$ cat src/rtl/honeybee_issue_unit.sv
// Issue stage between the core controller and the HONEYBEE collision accelerator:
// snapshots edge operands, runs ap_start/ap_done with a bounded wait, returns the 64-bit result.
module honeybee_issue_unit #(
  parameter int BUS_WIDTH      = 32,
  parameter int TIMEOUT_CYCLES = 255
) (
  input  logic                   i_clk,
  input  logic                   i_rst,
  input  logic                   i_req_valid,
  output logic                   o_req_ready,
  input  logic [BUS_WIDTH-1:0]   i_e_in0,
  input  logic [BUS_WIDTH-1:0]   i_e_in1,
  input  logic [BUS_WIDTH-1:0]   i_e_in2,
  input  logic [BUS_WIDTH-1:0]   i_e_in3,
  input  logic [BUS_WIDTH-1:0]   i_e_in4,
  input  logic [BUS_WIDTH-1:0]   i_e_in5,
  output logic                   o_hb_start,
  input  logic                   i_hb_done,
  input  logic [2*BUS_WIDTH-1:0] i_hb_return,
  output logic [BUS_WIDTH-1:0]   o_hb_e0,
  output logic [BUS_WIDTH-1:0]   o_hb_e1,
  output logic [BUS_WIDTH-1:0]   o_hb_e2,
  output logic [BUS_WIDTH-1:0]   o_hb_e3,
  output logic [BUS_WIDTH-1:0]   o_hb_e4,
  output logic [BUS_WIDTH-1:0]   o_hb_e5,
  output logic                   o_resp_valid,
  input  logic                   i_resp_ready,
  output logic [BUS_WIDTH-1:0]   o_resp_lo,
  output logic [BUS_WIDTH-1:0]   o_resp_hi,
  output logic                   o_timeout,
  output logic                   o_busy
);

  // state  | meaning
  // IDLE   | ready for a request
  // LAUNCH | operands latched, ap_start raised on exit
  // WAIT   | ap_start high, waiting for ap_done or expiry
  // RESP   | result held until the controller consumes it
  typedef enum logic [1:0] {IDLE, LAUNCH, WAIT, RESP} state_t;

  localparam int CW = $clog2(TIMEOUT_CYCLES + 1);
  localparam logic [CW-1:0] LP_LAST = CW'(TIMEOUT_CYCLES - 1);

  state_t               r_state;
  state_t               w_state_nxt;
  logic [CW-1:0]        r_cnt;
  logic [CW-1:0]        w_cnt_nxt;
  logic                 r_hb_start;
  logic                 w_hb_start_nxt;
  logic                 r_resp_valid;
  logic                 w_resp_valid_nxt;
  logic [BUS_WIDTH-1:0] r_resp_lo;
  logic [BUS_WIDTH-1:0] w_resp_lo_nxt;
  logic [BUS_WIDTH-1:0] r_resp_hi;
  logic [BUS_WIDTH-1:0] w_resp_hi_nxt;
  logic                 r_timeout;
  logic                 w_timeout_nxt;
  logic                 r_req_ready;
  logic                 r_busy;
  logic                 w_latch;
  logic [BUS_WIDTH-1:0] r_hb_e [6];

  always_comb begin
    w_state_nxt      = r_state;
    w_cnt_nxt        = r_cnt;
    w_hb_start_nxt   = r_hb_start;
    w_resp_valid_nxt = r_resp_valid;
    w_resp_lo_nxt    = r_resp_lo;
    w_resp_hi_nxt    = r_resp_hi;
    w_timeout_nxt    = r_timeout;
    w_latch          = 1'b0;
    case (r_state)
      IDLE: begin
        if (i_req_valid) begin
          w_latch     = 1'b1;
          w_cnt_nxt   = '0;
          w_state_nxt = LAUNCH;
        end
      end
      LAUNCH: begin
        w_hb_start_nxt = 1'b1;
        w_state_nxt    = WAIT;
      end
      WAIT: begin
        // ap_done takes priority over an expiry in the same cycle
        if (i_hb_done) begin
          w_resp_lo_nxt    = i_hb_return[BUS_WIDTH-1:0];
          w_resp_hi_nxt    = i_hb_return[2*BUS_WIDTH-1:BUS_WIDTH];
          w_timeout_nxt    = 1'b0;
          w_hb_start_nxt   = 1'b0;
          w_resp_valid_nxt = 1'b1;
          w_state_nxt      = RESP;
        end else if (r_cnt == LP_LAST) begin
          w_resp_lo_nxt    = '0;
          w_resp_hi_nxt    = '0;
          w_timeout_nxt    = 1'b1;
          w_hb_start_nxt   = 1'b0;
          w_resp_valid_nxt = 1'b1;
          w_state_nxt      = RESP;
        end else begin
          w_cnt_nxt = r_cnt + 1'b1;
        end
      end
      RESP: begin
        if (i_resp_ready) begin
          w_resp_valid_nxt = 1'b0;
          w_state_nxt      = IDLE;
        end
      end
      default: w_state_nxt = IDLE;
    endcase
  end

  always_ff @(posedge i_clk) begin
    if (i_rst) begin
      r_state      <= IDLE;
      r_cnt        <= '0;
      r_hb_start   <= 1'b0;
      r_resp_valid <= 1'b0;
      r_resp_lo    <= '0;
      r_resp_hi    <= '0;
      r_timeout    <= 1'b0;
      r_req_ready  <= 1'b1;
      r_busy       <= 1'b0;
      for (int i = 0; i < 6; i++) r_hb_e[i] <= '0;
    end else begin
      r_state      <= w_state_nxt;
      r_cnt        <= w_cnt_nxt;
      r_hb_start   <= w_hb_start_nxt;
      r_resp_valid <= w_resp_valid_nxt;
      r_resp_lo    <= w_resp_lo_nxt;
      r_resp_hi    <= w_resp_hi_nxt;
      r_timeout    <= w_timeout_nxt;
      r_req_ready  <= (w_state_nxt == IDLE);
      r_busy       <= (w_state_nxt != IDLE);
      if (w_latch) begin
        r_hb_e[0] <= i_e_in0;
        r_hb_e[1] <= i_e_in1;
        r_hb_e[2] <= i_e_in2;
        r_hb_e[3] <= i_e_in3;
        r_hb_e[4] <= i_e_in4;
        r_hb_e[5] <= i_e_in5;
      end
    end
  end

  assign o_req_ready  = r_req_ready;
  assign o_busy       = r_busy;
  assign o_hb_start   = r_hb_start;
  assign o_resp_valid = r_resp_valid;
  assign o_resp_lo    = r_resp_lo;
  assign o_resp_hi    = r_resp_hi;
  assign o_timeout    = r_timeout;
  assign o_hb_e0      = r_hb_e[0];
  assign o_hb_e1      = r_hb_e[1];
  assign o_hb_e2      = r_hb_e[2];
  assign o_hb_e3      = r_hb_e[3];
  assign o_hb_e4      = r_hb_e[4];
  assign o_hb_e5      = r_hb_e[5];

endmodule

$ cat config.mk
export PLATFORM = ihp-sg13g2
export DESIGN_NAME = honeybee_issue_unit
export DESIGN_NICKNAME = d
export VERILOG_FILES = /design/src/rtl/honeybee_issue_unit.sv
export SDC_FILE = /design/constraint.sdc
export NUM_CORES = 1
export LEC_CHECK = 0
export CORE_MARGIN = 17
export CORE_UTILIZATION = 55
export DETAILED_ROUTE_END_ITERATION = 12
export DONT_BUFFER_PORTS = 1
export PLACE_DENSITY = 0.85
export RECOVER_POWER = 50
export SYNTH_ARGS = -nofsm -noshare
export SYNTH_HDL_FRONTEND = slang
export SYNTH_SLANG_ARGS = --single-unit
$ cat constraint.sdc
create_clock -name i_clk -period 1.3 [get_ports i_clk]
set_clock_uncertainty 0.2 [all_clocks]
set_input_delay 0.325 -clock i_clk [delete_from_list [all_inputs] [get_ports i_clk]]
set_output_delay 0.325 -clock i_clk [all_outputs]
set_load 0.05 [all_outputs]
==> results of run 1 <==
-- layout by cell type, fill, tap and decap left out, drive strengths merged --
cell type / instances
and2: 2
a21o: 2
inv: 6
a21oi: 200
nand3b: 2
o21ai: 71
xnor2: 2
buf: 222
nor4: 3
and3: 3
nand2b: 2
mux2: 1
nand2: 518
a221oi: 1
or2: 2
nor2b: 3
and4: 1
nand4: 5
nor3: 7
nor2: 5
xor2: 2
dlygate4sd3: 257
dfrbpq: 271
nand3: 4
tiehi: 271
-- metrics by stage --
stage	setup TNS (ns)	worst slack, ns	std cells	utilization [%]
2_1_floorplan	0	0.0439	1479	-
5_1_grt	-22.06	-0.220	1863	88.6
6_report	-7.67	-0.140	1863	88.6
3_5_place_dp	-9.97	-0.111	1535	63.3
3_3_place_gp	-3.15	-0.0621	1535	63.3
4_1_cts	0	0.000794	1843	80.0
-- sequential cells by signal, summed over array words and instances, names as in the netlist --
signal        count
o_req_ready       1
o_resp_valid      1
r_state           2
r_hb_e          192
r_cnt             8
o_hb_start        1
o_resp_lo        32
o_resp_hi        32
o_busy            1
o_timeout         1
-- layout make-up --
class,instances,area [µm²],area share [%]
multi-input cells,836,8180,24.6
clock buffers,49,2030,6.09
inverters,5,30.8,0.0927
repair buffers,430,7790,23.4
tie cells,271,1970,5.91
flip-flops and latches,271,13300,39.9
clock inverters,1,5.44,0.0164
-- worst reg2reg max path, stage delays in order (launching register included) --
cell      delay [ns]
dfrbpq_1        0.20
and2_1          0.13
nand4_1         0.19
a21oi_2         0.21
buf_8           0.16
buf_1           0.12
o21ai_1         0.10
-- cells by family (layout without fill, tap and decap cells) --
family / after synthesis / count (layout) / synth area share (%)
flip-flops: 271 / 271 / 63.1
AO/OA/AOI/OAI: 274 / 274 / 11.9
buffers and inverters: 101 / 485 / 4.91
other: 1 / 271 / 0.0345
XOR/XNOR: 4 / 4 / 0.276
AND/OR/NAND/NOR: 557 / 557 / 19.7
multiplexers: 1 / 1 / 0.0862
-- where the power goes --
group	internal [W]	switching (W)	total, W
Clock	0.00497	0.00284	0.00781
Sequential	0.0119	0.00118	0.0131
Combinational	0.00147	0.00136	0.00282
-- repair_timing --
action / CTS / global route
gates resized for setup: 16 / 491
endpoints found under the setup margin: 77 / 250
hold buffers: 256 / 1
endpoints found under the hold margin: 261 / 51
pin swaps: 3 / 130
setup buffers: 2 / 21
-- worst max path at each step --
stage,to,slack [ns],depth (start not counted)
floorplan,o_resp_hi[0],0.04,7
global placement,r_hb_e[5][0],-0.06,7
detailed placement,r_hb_e[3][13],-0.11,7
CTS,r_hb_e[0][23],0.0008,7
global route,o_resp_hi[28],-0.22,6
finish,o_resp_hi[4],-0.14,6
-- per-layer routing --
metal / part of all wire [%] / GRT usage [%] / vias to the layer above / wire length (µm)
Metal5: 0.48 / 0.153 / - / 433
Metal4: 16 / 3.82 / 68 / 14400
Metal3: 38 / 24.5 / 1516 / 34900
Metal2: 45 / 44.5 / 6686 / 41000
Metal1: - / - / 5179 / -
==> results by group, run 1 <==
Status
  • Status: finished, violations left
  • Failing checks: negative hold slack, negative setup slack

GRT
  • First-pass GRT wire length: 103 mm
  • Initial antenna violation count: 0
  • Largest net degree at the start of global routing: 206
  • Vias in the first global route: 11800
  • Tot GR Track Use: 17.6%
  • Global route total overflow: 0

Die
  • Std-Cell Rows: 51
  • Die Wd: 230 µm
  • Core Region: 0.0376 mm²
  • Starting Density: 56.0%
  • DIE AREA: 0.0527 mm²
  • # IOs: 522
  • Die H: 230 µm
  • Tap Count: 0

Clock network
  • Clock Latency Late Sink: 0.31 ns
  • Clock Sinks: 271
  • Clock Tree Buf Depth: 3
  • Clock buffer count from CTS: 43
  • Clock root cell: buf_8
  • H-tree Lvls: 3
  • Clock Pin Slew Worst Setup and Hold Paths: 0.03 ns
  • CTS tree: done

Finish
  • Inserted Diodes: 0
  • Fraction of layout cells with a size suffix above 1: 27.6%
  • Design area: 0.0333 mm²
  • Area growth from synthesis to layout: 58.1%
  • Layout Nets: 2119
  • Layout filler cell count: 767

Timing
  • Final Max Slew Viols: 0
  • Post-route setup slack: -0.140 ns
  • Max transition margin: 86.5%
  • WHS: -0.115 ns
  • Final period util: 111%
  • Post-layout min period: 1.44 ns
  • Fmax: 694 MHz
  • Final hold violations: 79
  • Final number of setup-violating endpoints: 168
  • RSZ-0062 raised after global routing: true
  • Worst-Margin Slew: 0.339 ns
  • Pins over their fanout limit: 0

Synthesis
  • Top cell type's share of synthesized area: 63.1%
  • Synth Warn #: 1
  • Synth Register Bits: 271
  • Most used DFF post-synth: dfrbpq_1
  • Yosys cell types: 30
  • Area contributors post-synth: dfrbpq_1 63%, nand2_1 18%, a21oi_1 8.6%, o21ai_1 3.1%, buf_2 1.8%
  • Syn_area_per_cell: 17.4 µm²
  • Cells after synthesis: 1209
  • Synth area leader: dfrbpq_1
  • Sequential element share of the synthesized area: 63.1%
  • Mapped cell area: 0.0210 mm²
  • Cell with the most instances after synthesis: nand2_1
  • Most common library cells after synthesis: 518 x nand2_1, 271 x dfrbpq_1, 199 x a21oi_1

Place
  • Placed cell areas: 0.0238 mm²
  • PortBufs: 0
  • Routability Congestion: 0.602
  • DP Wirelength: 40.9 mm

Worst setup path
  • Setup slack, reg-to-reg: -0.14 ns
  • Slowest CP cell: a21oi_2
  • Slowest stage delay, CP: 0.21 ns
  • Crit path max-delay family: simple AND/OR/NAND/NOR gates
  • Crit-path max FO: 8
  • CP Capture Type: register
  • Startpoint types: register
  • RR Startpoint: r_cnt[1]
  • Critical Path Source: r_cnt[1]
  • Depth of the most critical reg-to-reg path: 6
  • Worst Path Required: 1.28 ns
  • Data arrival, critical path: 1.42 ns
  • Kind of critical path: reg2reg
  • Sequence of cells on the critical path: and2_1 > nand4_1 > a21oi_2 > buf_8 > buf_1 > o21ai_1
  • WP buf/inv: 2
  • Worst reg2reg endpoint: o_resp_hi[4]

Min path
  • Worst Hold End: r_hb_e[4][20]
  • Hold path start: i_rst
  • WHS Path Cells: 1
  • Min-Delay Path Class: in2reg

Run
  • Max cap viols: 0

Pwr
  • Leakage: 697 nW
  • VDD IR-drop max: 0.0109 V
  • Pwr Density: 714 mW/mm²
  • PnR Total Power: 0.0237 W

Routing
  • Final wirelength: 90.7 mm
  • 1st-pass router iterations: 5
  • Via count: 13400
  • DR vias/cell: 7.22
  • Per-cell routed wire length: 48.7 µm
  • Antenna-violating nets left: 0
  • # DRC: 0
  • Iteration-0 DRC Markers: 2134
(Power assumes the default switching activity.)
==> inputs of run 2 (changes only) <==
--- a/config.mk
+++ b/config.mk
@@ -6,10 +6,10 @@
 export NUM_CORES = 1
 export LEC_CHECK = 0
 export CORE_MARGIN = 17
-export CORE_UTILIZATION = 55
+export CORE_UTILIZATION = 61
 export DETAILED_ROUTE_END_ITERATION = 12
 export DONT_BUFFER_PORTS = 1
-export PLACE_DENSITY = 0.85
+export PLACE_DENSITY = 0.89
 export RECOVER_POWER = 50
 export SYNTH_ARGS = -nofsm -noshare
 export SYNTH_HDL_FRONTEND = slang
==> constraint.sdc (replaced) <==
create_clock -name i_clk -period 1.45 [get_ports i_clk]
set_clock_uncertainty 0.2 [all_clocks]
set_input_delay 0.3625 -clock i_clk [delete_from_list [all_inputs] [get_ports i_clk]]
set_output_delay 0.3625 -clock i_clk [all_outputs]
set_load 0.05 [all_outputs]
==> results by group, run 2 (synthesized netlist as in run 1, its figures left out) <==
Finish
  • Most common cell after layout, fill and taps aside: nand2_1
  • Area growth from synthesis to layout: 43.0%
  • Design area: 0.0301 mm² (-9.6%)
  • Layout Nets: 2089 (-1.4%)
  • Number of flip-flops in the largest register: 192 (unchanged)
  • Top reg by flops: r_hb_e
  • Commonest cells after routing, fill and taps aside: 505 x nand2_1, 271 x tiehi, 267 x dfrbpq_1
  • Fraction of layout cells with a size suffix above 1: 9.87% (-18 points)
  • Inserted Diodes: 0 (unchanged)

Die
  • Die Wd: 220 µm (-4.3%)
  • Starting Density: 62.6% (+6.6 points)
  • DIE AREA: 0.0483 mm² (-8.4%)
  • # IOs: 522 (unchanged)
  • Tap Count: 0 (unchanged)
  • Die H: 220 µm (-4.3%)
  • Std-Cell Rows: 48 (-5.9%)
  • Core Region: 0.0336 mm² (-11%)

Routing
  • Routed length on Metal3: 33.7 mm (-3.4%)
  • Metal4 WL: 16.7 mm (+16%)
  • # DRC: 0 (unchanged)
  • Metal2 WL: 37.6 mm (-8.2%)
  • Per-cell routed wire length: 48.5 µm (-0.34%)
  • Via count: 13500 (+0.65%)
  • Final wirelength: 89.0 mm (-1.9%)
  • DR vias/cell: 7.38 (+2.3%)
  • 1st-pass router iterations: 5 (unchanged)
  • Iteration-0 DRC Markers: 2235 (+4.7%)
  • Antenna-violating nets left: 0 (unchanged)

Clock network
  • Clock Sinks: 271 (unchanged)
  • H-tree Lvls: 3 (unchanged)
  • Clock Tree Buf Depth: 3 (unchanged)
  • Clock Latency Late Sink: 0.30 ns (about the same)
  • Clock root cell: buf_8
  • CTS tree: done
  • Clock buffer count from CTS: 43 (unchanged)
  • Clock Pin Slew Worst Setup and Hold Paths: 0.03 ns (about the same)

Timing
  • Final Max Slew Viols: 0 (unchanged)
  • Post-layout min period: 1.54 ns (+0.0980 ns)
  • Pins over their fanout limit: 0 (unchanged)
  • Post-route setup slack: -0.0885 ns (+0.0520 ns)
  • Fmax: 650 MHz (-6.4%)
  • Final number of setup-violating endpoints: 60 (-64%)
  • Max transition margin: 86.6% (+0.17 points)
  • RSZ-0062 raised after global routing: true
  • Worst-Margin Slew: 0.335 ns (-0.00430 ns)
  • WHS: -0.0402 ns (+0.0743 ns)
  • Final hold violations: 2 (-97%)
  • Final period util: 106% (-4.7 points)

GRT
  • Metal2 Track Usage GR: 53.1% (+8.6 points)
  • Vias in the first global route: 12100 (+2.4%)
  • Gr busiest metal: Metal2
  • Tot GR Track Use: 21.0% (+3.3 points)
  • Initial antenna violation count: 0 (unchanged)
  • Global route total overflow: 0 (unchanged)
  • Metal3 Usage GRT: 28.7% (+4.1 points)
  • Metal4 GRT Util: 5.14% (+1.3 points)
  • Largest net degree at the start of global routing: 181 (-12%)
  • First-pass GRT wire length: 111 mm (+7.6%)

Status
  • Failing checks: negative hold slack, negative setup slack
  • Status: finished, violations left

Worst setup path
  • Data arrival, critical path: 1.47 ns (+0.05 ns)
  • Worst Path Required: 1.38 ns (+0.10 ns)
  • CP Capture Type: register
  • Kind of critical path: reg2reg
  • Depth of the most critical reg-to-reg path: 5 (-1)
  • Startpoint types: register
  • Setup slack, reg-to-reg: -0.09 ns (+0.05 ns)
  • Worst reg2reg endpoint: r_cnt[7]
  • RR Startpoint: r_state[0]
  • Crit-path max FO: 8 (unchanged)

Min path
  • WHS Path Cells: 1 (unchanged)
  • Worst Hold End: r_hb_e[3][9]
  • Hold path start: i_rst
  • Min-Delay Path Class: in2reg

Place
  • Placed cell areas: 0.0233 mm² (-2.0%)
  • Routability Congestion: 0.614 (+2.0%)
  • DP Wirelength: 40.4 mm (-1.4%)
  • PortBufs: 0 (unchanged)

Pwr
  • PnR Total Power: 0.0205 W (-13%)
  • Leakage: 556 nW (-20%)
  • VDD IR-drop max: 0.0150 V (+38%)
  • Pwr Density: 683 mW/mm² (-4.3%)

Run
  • Max cap viols: 0 (unchanged)
-- run 2: changes by cell type in the layout (fill, tap and decap cells not counted), moves of 7 or more --
cell	change
nand2_2	-195
buf_16	-36
a21oi_1	+97
buf_2	+10
buf_4	+19
buf_1	+7
a21oi_2	-97
buf_8	-31
nand2_1	+195
-- run 2: final cells by class --
cell class,count,area (µm²)
fill,729,3520
multi-input combinational,836,6930
timing repair buffer,400,5860
clock inverter,1,5.44
inverter,5,27.2
clock buffer,49,2030
tie,271,1970
sequential,271,13300
-- run 2: how the worst max path moves through the flow --
stage / startpoint / to / slack [ns] / cells after the start
global placement: i_req_valid / r_hb_e[2][17] / -0.004 / 7
global route: i_rst / o_resp_lo[23] / -0.30 / 6
finish: r_state[0] / r_cnt[7] / -0.09 / 5
floorplan: i_hb_done / o_resp_hi[0] / 0.11 / 7
CTS: r_cnt[6] / o_resp_hi[7] / 0.008 / 6
detailed placement: i_req_valid / r_hb_e[2][1] / -0.31 / 9
-- run 2: worst max-delay path: stages (launching register included) --
cell and delay [ns]:
dfrbpq_2 0.23, buf_1 0.14, nor2b_1 0.25, nand3b_1 0.22
mux2_1 0.18, a21oi_1 0.15
-- run 2: routing by layer --
layer   share of wire, %  up-vias
Metal1                 -     5126
Metal2                42     6570
Metal3                38     1747
Metal4                19       93
Metal5               1.1        -
-- run 2: what timing repair did --
| item | 4_1_cts | 5_1_grt |
|---|---|---|
| pin swaps | 0 | 12 |
| hold buffers | 256 | 2 |
| resized for setup | 7 | 104 |
| setup buffers | 1 | 7 |
| endpoints found under the hold margin | 252 | 2 |
| gates cloned | 0 | 0 |
| setup endpoints to repair | 44 | 201 |
-- run 2: power breakdown --
group / internal [W] / switching (W)
clock network: 0.00446 / 0.00255
registers: 0.0107 / 0.00104
logic: 0.000796 / 0.00101
-- run 2: through the flow --
step	hold slack [ns]	cells	setup slack [ns]	TNS, ns	utilization (%)
3_3_place_gp	0.118	1511	-0.00409	-0.00409	69.2
2_1_floorplan	0.0983	1479	0.110	0	-
5_1_grt	-0.00667	1833	-0.302	-12.10	89.5
4_1_cts	0.00513	1822	0.00755	0	87.9
6_report	-0.0402	1833	-0.0885	-1.57	89.5
3_5_place_dp	0.120	1515	-0.313	-9.43	69.3
